File: src/rtl/mux_tree_pipe_if.sv
// Valid/ready bundle for the pipelined mux tree: channel bus and select
// in, selected channel out, with handshakes on both sides.
interface mux_tree_pipe_if #(
    parameter int NUM_IN = 64,
    parameter int DATA_W = 8
);
    localparam int SEL_W = $clog2(NUM_IN);

    logic [NUM_IN-1:0][DATA_W-1:0] in;
    logic [SEL_W-1:0]              sel;
    logic                          in_valid;
    logic                          in_ready;
    logic [DATA_W-1:0]             out_data;
    logic                          out_valid;
    logic                          out_ready;
    logic                          sel_err;

    modport master (
        output in, sel, in_valid, out_ready,
        input  in_ready, out_data, out_valid, sel_err
    );

    modport slave (
        input  in, sel, in_valid, out_ready,
        output in_ready, out_data, out_valid, sel_err
    );
endinterface

File: src/rtl/mux_tree_pipe.sv
// NUM_IN:1 binary mux tree, registered every PIPE_EVERY levels, valid/ready.
// Define MUX_TREE_PIPE_SEL_CHECK_EN to carry an out-of-range select flag.
module mux_tree_pipe #(
    parameter int NUM_IN     = 64,
    parameter int DATA_W     = 8,
    parameter int PIPE_EVERY = 2
) (
    input logic           clk,
    input logic           rst_n,
    mux_tree_pipe_if.slave bus
);
    localparam int SEL_W  = $clog2(NUM_IN);
    localparam int LEVELS = SEL_W;
    localparam int NSTAGE = (LEVELS + PIPE_EVERY - 1) / PIPE_EVERY;

    logic [NSTAGE-1:0] vld;
    logic [NSTAGE-1:0] rdy;

    // Ready ripples back from the consumer; a local keeps the chain acyclic.
    always_comb begin
        logic r;
        r = bus.out_ready;
        for (int s = NSTAGE - 1; s >= 0; s--) begin
            r      = !vld[s] || r;
            rdy[s] = r;
        end
    end

    for (genvar s = 0; s < NSTAGE; s++) begin : g_stg
        localparam int LO = s * PIPE_EVERY;
        localparam int HI = ((s + 1) * PIPE_EVERY > LEVELS) ?
                            LEVELS : (s + 1) * PIPE_EVERY;
        localparam int NI = 1 << (LEVELS - LO);
        localparam int NO = 1 << (LEVELS - HI);
        localparam int SI = SEL_W - LO;
        localparam bit LAST = (s == NSTAGE - 1);

        logic [NI-1:0][DATA_W-1:0] din;
        logic [SI-1:0]             sin;
        logic                      vin;
        logic [NO-1:0][DATA_W-1:0] dnx;
        logic [NO-1:0][DATA_W-1:0] node_q;
        logic                      valid_q;

        if (s == 0) begin : g_src
            // Leaves beyond NUM_IN are zero, so out-of-range selects read 0.
            always_comb begin
                din             = '0;
                din[NUM_IN-1:0] = bus.in;
            end
            assign sin = bus.sel;
            assign vin = bus.in_valid;
        end else begin : g_src
            assign din = g_stg[s-1].node_q;
            assign sin = g_stg[s-1].g_fwd.sel_q;
            assign vin = vld[s-1];
        end

        always_comb begin
            logic [NI-1:0][DATA_W-1:0] t;
            t = din;
            for (int l = 0; l < HI - LO; l++) begin
                for (int j = 0; j < (NI >> (l + 1)); j++) begin
                    t[j] = sin[l] ? t[2*j+1] : t[2*j];
                end
            end
            dnx = t[NO-1:0];
        end

        always_ff @(posedge clk or negedge rst_n) begin
            if (!rst_n) begin
                valid_q <= 1'b0;
                node_q  <= '0;
            end else if (rdy[s]) begin
                valid_q <= vin;
                if (vin) begin
                    node_q <= dnx;
                end
            end
        end

        assign vld[s] = valid_q;

        if (!LAST) begin : g_fwd
            logic [SEL_W-HI-1:0] sel_q;

            always_ff @(posedge clk or negedge rst_n) begin
                if (!rst_n) begin
                    sel_q <= '0;
                end else if (rdy[s] && vin) begin
                    sel_q <= sin[SI-1:HI-LO];
                end
            end
        end

`ifdef MUX_TREE_PIPE_SEL_CHECK_EN
        logic ein;
        logic err_q;

        if (s == 0) begin : g_esrc
            assign ein = 32'(bus.sel) >= NUM_IN;
        end else begin : g_esrc
            assign ein = g_stg[s-1].err_q;
        end

        always_ff @(posedge clk or negedge rst_n) begin
            if (!rst_n) begin
                err_q <= 1'b0;
            end else if (rdy[s] && vin) begin
                err_q <= ein;
            end
        end
`endif
    end

    assign bus.in_ready  = rdy[0];
    assign bus.out_valid = vld[NSTAGE-1];
    assign bus.out_data  = g_stg[NSTAGE-1].node_q[0];

`ifdef MUX_TREE_PIPE_SEL_CHECK_EN
    assign bus.sel_err = vld[NSTAGE-1] & g_stg[NSTAGE-1].err_q;
`else
    assign bus.sel_err = 1'b0;
`endif

endmodule

File: src/flat_wrapper.sv
// flat-port wrapper written by rule: the top's interface ports become plain ports
module mux_tree_pipe_flat 
#(
    parameter int NUM_IN     = 64,
    parameter int DATA_W     = 8,
    parameter int PIPE_EVERY = 2
)
  (clk, rst_n, bus_in, bus_sel, bus_in_valid, bus_out_ready, bus_in_ready, bus_out_data, bus_out_valid, bus_sel_err);
  mux_tree_pipe_if #(.NUM_IN(NUM_IN), .DATA_W(DATA_W)) bus_i ();
  input logic clk;
  input logic rst_n;
  input wire logic [$bits(bus_i.in)-1:0] bus_in;
  input wire logic [$bits(bus_i.sel)-1:0] bus_sel;
  input wire logic [$bits(bus_i.in_valid)-1:0] bus_in_valid;
  input wire logic [$bits(bus_i.out_ready)-1:0] bus_out_ready;
  output wire logic [$bits(bus_i.in_ready)-1:0] bus_in_ready;
  output wire logic [$bits(bus_i.out_data)-1:0] bus_out_data;
  output wire logic [$bits(bus_i.out_valid)-1:0] bus_out_valid;
  output wire logic [$bits(bus_i.sel_err)-1:0] bus_sel_err;
  assign bus_i.in = bus_in;
  assign bus_i.sel = bus_sel;
  assign bus_i.in_valid = bus_in_valid;
  assign bus_i.out_ready = bus_out_ready;
  assign bus_in_ready = bus_i.in_ready;
  assign bus_out_data = bus_i.out_data;
  assign bus_out_valid = bus_i.out_valid;
  assign bus_sel_err = bus_i.sel_err;
  mux_tree_pipe #(.NUM_IN(NUM_IN), .DATA_W(DATA_W), .PIPE_EVERY(PIPE_EVERY)) u_core (.clk(clk), .rst_n(rst_n), .bus(bus_i));
endmodule
File: config.mk
export PLATFORM = ihp-sg13g2
export DESIGN_NAME = mux_tree_pipe_flat
export DESIGN_NICKNAME = d
export VERILOG_FILES = /design/src/rtl/mux_tree_pipe_if.sv /design/src/rtl/mux_tree_pipe.sv /design/src/flat_wrapper.sv
export SDC_FILE = /design/constraint.sdc
export NUM_CORES = 1
export LEC_CHECK = 0
export BUFFER_PORTS_ARGS = -buffer_cell sg13g2_buf_2
export CAP_MARGIN = 20
export CORE_MARGIN = 30
export CORE_UTILIZATION = 35
export DETAILED_ROUTE_END_ITERATION = 7
export MAX_ROUTING_LAYER = Metal4
export PLACE_DENSITY = 0.62
export SKIP_LAST_GASP = 1
export SLEW_MARGIN = 20
export SYNTH_ARGS = -nofsm -noshare
export SYNTH_HDL_FRONTEND = slang
export SYNTH_SLANG_ARGS = --single-unit
File: constraint.sdc
create_clock -name clk -period 1.45 [get_ports clk]
set_input_delay 0.29 -clock clk [delete_from_list [all_inputs] [get_ports clk]]
set_output_delay 0.29 -clock clk [all_outputs]
set_load 0.01 [all_outputs]
==> results.cfg, run 1 <==
[outcome]
status = finished with violations
violations = max-fanout violations

[power_and_ir_drop]
power_frac_comb_pct = 19.3
power_mw = 16.76
p_int_mw = 13.63
clkPwrFrac_pct = 29.1
vdd_drop_max_uv = 13950
seqPwrFrac_pct = 51.6
pwr_density_cell_mw_per_mm2 = 635.7
power.share.switching_pct = 18.69
switching_power_mw = 3.132
p_leak_nw = 2015

[floorplanning]
die_width_um = 294.8
die_h_um = 294.8
initial_utilization_pct = 35.15
dieArea_mm2 = 0.08691
taps = 0
ios = 533
core_area_mm2 = 0.05490
num_rows = 62

[finish]
finish.utilization_pct = 48.02
syn2layout_area_growth_pct = 36.62
drive_above_1_share_pct = 51.81
diodes = 0
fin_nets = 1779

[critical_path]
critPathArrivalTime_ns = 1.03
cp_max_fo = 3
path_class = flop to primary output
crit_path_start = u_core.bus.out_valid
endpoint_kind = primary output
cp-start-kind = flop
timing.rr.start = u_core.bus.out_valid
crit_required_ns = 1.16

[timing]
slew_headroom_pct = 85.41
hold_viol = 0
post-route-period-util_pct = 91.36
drv_fanout = 1
setup_viol = 0
timing.setup.tns_ns = 0
fin_crit_ns = 1.325
fmax_ghz = 0.7549
tightest_slew_ns = 0.3658
slew_viol_final = 0
skew_ns = 0.005815
rsz0062_at_grt = no

[place]
hpwl_um = 51240
place.gp.congestion = 0.8222
port_buffers = 531

[global_route]
grt.overflow.total = 0
grt_antenna_before_repair = 0
grt_max_degree = 17
grt_pass1_wl_um = 80040
grt_pass1_vias = 9148
gr-usage-all-layers_pct = 11.94

[routing]
dr.pass1.iters = 4
wl_per_cell_um = 46.34
drtIter0Drc = 284
drc = 0
antenna_left = 0
routed_wl_um = 58860
num_vias = 7607
drt-vias-per-instance = 5.990

[clock_tree]
cts_buffers = 49
cts_resized = 0
cts-root-buf = buf_8
cts-hold-fix-buffers = 0
cts_tree = built
htree_levels = 5
postCtsSetupRepairBufs = 0
path_clk_slew_ns = 0.03
clock_path_buffers = 3
cts.sinks = 177
clk_latency_ns = 0.37

[hold_path]
worstHoldStart = bus_in_valid
min_path_type = input port to flop

[logic_synthesis]
synth_top_cell_by_area = dfrbpq_1
syn_inst = 591
yosys-top-cells-area = dfrbpq_1 (45%), mux4_1 (33%), mux2_1 (16%)
ys_types = 16
synth_warnings = 1
synthDominantCellAreaShare_pct = 44.94
avgSynthCellArea_um2 = 32.65
synth_fp_nets = 1113
synth-seq-cells = 177
ys_seq_area_share_pct = 44.94
synth_area_mm2 = 0.01930

[job]
cap_violations = 0
worst max-delay path, stage by stage, from the launching register on:
cell and delay, ns:
dfrbpq_1 0.20, nand3b_1 0.12, buf_1 0.11, or2_2 0.14, buf_2 0.10
registers in the layout, summed over array words and instances, names as in the netlist:
name / count
u_core.bus.out_valid: 1
u_core.bus.out_data: 8
u_core.g_stg.node_q: 160
u_core.g_stg.g_fwd.sel_q: 6
u_core.g_stg.valid_q: 2
metrics by stage:
| stage | hold slack (ns) | instance area, um2 | setup WS, ns | instances |
|---|---|---|---|---|
| 6_report | 0.1028 | 26360 | 0.1253 | 1270 |
| 5_1_grt | 0.07232 | 26360 | 0.04154 | 1270 |
| 4_1_cts | 0.07193 | 26360 | 0.1014 | 1270 |
| 3_5_place_dp | 0.2927 | 24780 | 0.03897 | 1206 |
| 3_3_place_gp | 0.2835 | 24780 | 0.05714 | 1206 |
| 2_1_floorplan | 0.2735 | 19300 | 0.2749 | 591 |
metal layers:
metal	global-route usage, %	up-vias	part of all wire, %	wire [um]
Metal1	-	4107	-	-
Metal2	19.29	3462	50	29190
Metal3	15.45	38	50	29170
Metal4	0.1592	0	0.85	498
Metal5	-	-	0	0
layout make-up:
type / instances / area (um2)
sequential: 177 / 8671
inverter: 1 / 5.443
multi-input combinational: 351 / 9644
timing repair buffer: 676 / 6450
clock buffer: 49 / 1504
tie: 1 / 7.258
clock inverter: 15 / 81.65
fill: 3042 / 28530
final timing paths:
path	end	depth (start not counted)	slack (ns)
min in group asynchronous	u_core.g_stg[0].node_q[117]	2	0.28
worst min register to register	u_core.bus.out_valid	1	0.30
max in group asynchronous	u_core.g_stg[0].node_q[69]	3	0.77
worst max-delay path	bus_in_ready	4	0.13
worst min-delay path	u_core.g_stg[0].valid_q	2	0.10
worst max register to register	u_core.g_stg[0].node_q[126]	6	0.18
power by group through the flow:
stage | combinational (mW) | clock, mW | sequential, mW
global route | 3.48 | 5.17 | 8.78
finish | 3.24 | 4.88 | 8.64
CTS | 3.29 | 4.94 | 8.68
global placement | 3.25 | 0 | 8.72
floorplan | 2.17 | 0 | 8.50
detailed placement | 3.27 | 0 | 8.72
Yosys cell counts:
cell and instances:
dfrbpq_1 177, mux2_1 172, mux4_1 168, buf_1 20, buf_2 19, buf_16 9
buf_4 7, buf_8 6, nand2_1 3, nand2b_1 3, mux2_2 2, inv_1 1
nand3b_1 1, o21ai_1 1, or2_2 1, tielo 1
cells by family after synthesis:
kind of cell / Yosys count / share of synthesized area, %
DFF: 177 / 44.94
other: 1 / 0.03761
AOI/OAI and AO/OA: 1 / 0.04701
buffers and inverters: 62 / 5.049
muxes: 342 / 49.55
and+or+nand+nor: 8 / 0.3761
cells in the final DEF (no fill, tap or decap):
cell	netlist	routed
buf_2	19	570
dfrbpq_1	177	177
mux2_1	172	172
mux4_1	168	168
buf_1	20	70
buf_8	6	57
buf_16	9	17
inv_1	1	16
buf_4	7	11
nand2b_1	3	3
nand2_1	3	3
mux2_2	2	2
nand3b_1	1	1
or2_2	1	1
o21ai_1	1	1
tielo	1	1
No activity file was read; power rests on OpenSTA's default activity.
==> inputs of run 2 (changes only) <==
SETUP_SLACK_MARGIN = 0.4   (was default)
==> results.cfg, run 2 (synthesis results as in run 1) <==
[power_and_ir_drop]
pwr_density_cell_mw_per_mm2 = 611.8
p_leak_nw = 1963
switching_power_mw = 3.212
vdd_drop_max_uv = 5272
seqPwrFrac_pct = 50.6
power_frac_comb_pct = 20.8
power.share.switching_pct = 18.74
p_int_mw = 13.92
clkPwrFrac_pct = 28.7

[timing]
slew_viol_final = 0
worst_slack_ns = 0.1634
setup_viol = 0
fin_crit_ns = 1.287
rsz0062_at_grt = yes
drv_fanout = 1
slew_headroom_pct = 88.27
fmax_ghz = 0.7772
skew_ns = 0.004202
post-route-period-util_pct = 88.73
hold_viol = 0
tightest_slew_ns = 0.2941

[clock_tree]
cts-root-buf = buf_8
path_clk_slew_ns = 0.03
htree_levels = 5
cts_buffers = 49
cts_tree = built
cts.sinks = 177
clock_path_buffers = 3
clk_latency_ns = 0.37

[floorplanning]
ios = 533
die_h_um = 294.8
dieArea_mm2 = 0.08691
initial_utilization_pct = 35.15
num_rows = 62
core_area_mm2 = 0.05490
die_width_um = 294.8
taps = 0

[finish]
fin_nets = 1803
largest_register_ffs = 160
regMostFlops = u_core.g_stg.node_q
diodes = 0
drive_above_1_share_pct = 54.02
fill_cells = 2893
syn2layout_area_growth_pct = 45.16
final_cell_mix = buf_2 (569), dfrbpq_1 (174), mux2_1 (172)
finish.utilization_pct = 51.02
layout_commonest_cell = buf_2

[routing]
wl_metal4_um = 417
wl_metal2_um = 30980
drc = 0
wl_metal3_um = 26910
wl_per_cell_um = 45.06
drt-vias-per-instance = 5.990
num_vias = 7751
drtIter0Drc = 259
dr.pass1.iters = 4
routed_wl_um = 58310
antenna_left = 0

[critical_path]
timing.rr.start = u_core.bus.out_valid
critPathArrivalTime_ns = 1.00
path_class = flop to primary output
cp-start-kind = flop
crit_path_start = u_core.bus.out_valid
crit_required_ns = 1.16
cp_max_fo = 2
endpoint_kind = primary output

[global_route]
grt_pass1_vias = 9157
grt.overflow.total = 0
grt_antenna_before_repair = 0
grt_max_degree = 17
grt_pass1_wl_um = 78570
gr-usage-all-layers_pct = 11.63

[job]
cap_violations = 0

[outcome]
violations = max-fanout violations
status = finished with violations

[hold_path]
min_path_type = input port to flop
worstHoldStart = bus_in_valid

[place]
port_buffers = 531
place_ws_ns = -0.08895
place.gp.congestion = 0.8009
hpwl_um = 49970
## run 2: cell types whose count changed in the layout (fill, tap and decap cells not counted)
cell,change
dfrbpq_1,-3
buf_4,-2
nand2_2,+1
nand2_1,-1
buf_1,-13
buf_16,+38
buf_8,+2
dfrbpq_2,+3
buf_2,-1
## run 2: power by group through the flow
stage	Combinational [mW]	Clock, mW	Sequential (mW)
6_report	3.56	4.91	8.67
5_1_grt	3.79	5.17	8.80
4_1_cts	3.48	4.97	8.71
3_5_place_dp	3.22	0	8.75
3_3_place_gp	3.19	0	8.75
2_1_floorplan	2.19	0	8.50
## run 2: cell type report
cell class | count | area (um2) | share of cell area (%)
Multi-Input combinational cell | 351 | 9647 | 34.44
Timing Repair Buffer | 700 | 8089 | 28.88
Sequential cell | 177 | 8676 | 30.98
Inverter | 1 | 5.443 | 0.01943
Clock buffer | 49 | 1504 | 5.370
Clock inverter | 15 | 81.65 | 0.2915
Tie cell | 1 | 7.258 | 0.02591
## run 2: repair_timing
item / in CTS / in global routing
gates resized for setup: 77 / 36
hold buffers: 0 / 0
pin swaps: 2 / 0
setup buffers: 21 / 9
endpoints found under the setup margin: 150 / 170
## run 2: metal layers
layer	vias to the layer above	GRT usage [%]	part of all wire (%)
Metal1	4163	-	-
Metal2	3539	19.73	53
Metal3	49	14.35	46
Metal4	0	0.07959	0.72
Metal5	-	-	0
## run 2: worst paths after layout
| kind | endpoint | slack (ns) | cells after the start |
|---|---|---|---|
| min in group asynchronous | u_core.g_stg[0].node_q[120] | 0.23 | 1 |
| worst max-delay path | bus_in_ready | 0.16 | 4 |
| worst max register to register | u_core.g_stg[0].node_q[41] | 0.22 | 9 |
| max in group asynchronous | u_core.g_stg[0].node_q[40] | 0.76 | 4 |
| worst min register to register | u_core.g_stg[0].node_q[1] | 0.31 | 1 |
| worst min-delay path | u_core.g_stg[0].valid_q | 0.10 | 2 |
## run 2: worst max-delay path, cell delays in order (launching register included)
cell and delay [ns]:
dfrbpq_2 0.19, nand3b_1 0.11, buf_2 0.11, or2_2 0.14
buf_8 0.08
## run 2: stage by stage
stage               instances  hold slack (ns)  setup TNS (ns)  area, um2  total power, mW
finish                   1294           0.1006               0      28010            17.14
global route             1294          0.07365               0      28010            17.77
CTS                      1285          0.07561               0      27440            17.15
detailed placement       1200           0.2845         -0.5806      24760            11.97
global placement         1199           0.2778               0      24750            11.94
floorplan                 591           0.2735               0      19400            10.68
==> inputs of run 3 (changes only) <==
BUFFER_PORTS_ARGS = -buffer_cell sg13g2_buf_1   (was -buffer_cell sg13g2_buf_2)
TNS_END_PERCENT = 20   (was default)
==> results.cfg, run 3 (synthesis results as in run 1) <==
[outcome]
status = finished with violations
violations = max-fanout violations

[finish]
largest_register_ffs = 160
regMostFlops = u_core.g_stg.node_q
syn2layout_area_growth_pct = 35.92
drive_above_1_share_pct = 11.60
fin_nets = 1794
fill_cells = 2982
layout_commonest_cell = buf_1
final_cell_mix = buf_1 (595), dfrbpq_1 (176), mux2_1 (172)
fin_cells = 1285
finish.utilization_pct = 47.78
diodes = 0
design_area_mm2 = 0.02623

[critical_path]
critPathBufInv = 2
cpMaxStageDelayCell = dfrbpq_1
endpoint_kind = primary output
r2r_slack_ns = 0.21
critPathTopFamily = simple AND/OR/NAND/NOR gates
path_class = flop to primary output
rr_endpoint = u_core.g_stg[0].node_q[105]
timing.rr.start = u_core.g_stg[1].valid_q
cp_slowest_stage_delay_ns = 0.18
crit_required_ns = 1.16
cp_max_fo = 2
crit_chain = nand3b_1 > buf_2 > or2_2 > buf_8
critPathArrivalTime_ns = 0.98
cp-start-kind = flop
worst-r2r-cell-count = 10

[clock_tree]
path_clk_slew_ns = 0.03
clock_path_buffers = 3
cts_tree = built
cts-root-buf = buf_8
htree_levels = 5
clk_latency_ns = 0.37
cts-hold-fix-buffers = 0
cts_buffers = 49
cts.sinks = 177

[floorplanning]
die_width_um = 294.8
dieArea_mm2 = 0.08691
taps = 0
num_rows = 62
initial_utilization_pct = 35.15
core_area_mm2 = 0.05490
ios = 533
die_h_um = 294.8

[global_route]
gr-usage-all-layers_pct = 11.54
grt_pass1_vias = 9176
grt_pass1_wl_um = 78240
grt_max_degree = 17
grt_antenna_before_repair = 0
grt.overflow.total = 0

[routing]
wl_per_cell_um = 44.21
drtIter0Drc = 353
wl_metal4_um = 383
dr.pass1.iters = 4
wl_metal3_um = 27410
routed_wl_um = 56810
num_vias = 7722
drt-vias-per-instance = 6.009
wl_metal2_um = 29010
drc = 0
antenna_left = 0

[timing]
hold_viol = 0
worst_slack_ns = 0.1829
timing.setup.tns_ns = 0
slew_viol_final = 0
skew_ns = 0.005806
slew_headroom_pct = 82.42
setup_viol = 0
drv_fanout = 1
fmax_ghz = 0.7892
rsz0062_at_grt = yes
post-route-period-util_pct = 87.39
tightest_slew_ns = 0.4407
fin_crit_ns = 1.267

[power_and_ir_drop]
p_leak_nw = 2022
vdd_drop_max_uv = 6357
pwr_density_cell_mw_per_mm2 = 639.0

[hold_path]
holdPathStages = 2
worstHoldStart = bus_in_valid
whs_endpoint = u_core.g_stg[0].valid_q
min_path_type = input port to flop

[place]
hpwl_um = 49890
detailed_place.area_mm2 = 0.02394
place.gp.congestion = 0.8228
place_inst = 1205
place_ws_ns = 0.04138
port_buffers = 531

[job]
cap_violations = 0
-- run 3: changes by cell type in the layout (fill, tap and decap cells not counted) --
cell / change
buf_1: +538
buf_16: -22
buf_2: -533
buf_4: +4
buf_8: +4
dfrbpq_1: +2
dfrbpq_2: -2
nand2_1: +1
nand2_2: -1
-- run 3: per-stage QoR --
step,power [mW],hold WS [ns]
after CTS,16.85,0.08570
after detailed placement,11.85,0.2900
final,16.76,0.1090
after floorplan,10.67,0.2735
after global routing,17.43,0.08078
after global placement,11.82,0.2846
-- run 3: final cells by class --
| type | count | area [um2] | area share (%) |
|---|---|---|---|
| Multi-Input combinational cell | 351 | 9644 | 36.77 |
| Inverter | 1 | 5.443 | 0.02075 |
| Tie cell | 1 | 7.258 | 0.02767 |
| Clock buffer | 49 | 1504 | 5.735 |
| Sequential cell | 177 | 8673 | 33.07 |
| Timing Repair Buffer | 691 | 6312 | 24.07 |
| Clock inverter | 15 | 81.65 | 0.3113 |
-- run 3: where the power goes --
part | switching [mW] | total (mW) | internal [mW]
Clock | 1.57 | 4.88 | 3.30
Sequential | 0.503 | 8.66 | 8.16
Combinational | 1.06 | 3.22 | 2.16
Total | 3.14 | 16.8 | 13.6
-- run 3: metal layers --
layer | track usage [%] | share of wire [%] | vias up
Metal1 | - | - | 4145
Metal2 | 19.27 | 51 | 3519
Metal3 | 14.54 | 48 | 58
Metal4 | 0 | 0.67 | 0
Metal5 | - | 0 | -
-- run 3: repair_timing --
item | CTS | global route
endpoints found under the setup margin | 165 | 170
gates resized for setup | 23 | 25
pin swaps | 3 | 3
setup buffers | 8 | 8
-- run 3: worst register-to-register path, stage delays in order, from the launching register on --
cell and delay, ns:
dfrbpq_1 0.18, nand3b_1 0.10, buf_1 0.08, buf_1 0.06
o21ai_1 0.08, buf_2 0.11, buf_8 0.09, buf_16 0.08
buf_1 0.08, buf_8 0.08, mux2_1 0.15
-- run 3: worst max path at each step --
| stage | from | end | slack (ns) | depth (start not counted) |
|---|---|---|---|---|
| floorplan | bus_out_ready | u_core.g_stg[0].node_q[0] | 0.30 | 6 |
| CTS | u_core.bus.out_valid | bus_in_ready | 0.15 | 4 |
| global placement | bus_out_ready | u_core.g_stg[0].node_q[29] | 0.05 | 7 |
| finish | u_core.g_stg[1].valid_q | bus_in_ready | 0.18 | 4 |
| global route | u_core.g_stg[1].valid_q | bus_in_ready | 0.11 | 4 |
| detailed placement | bus_out_ready | u_core.g_stg[0].node_q[57] | 0.04 | 7 |
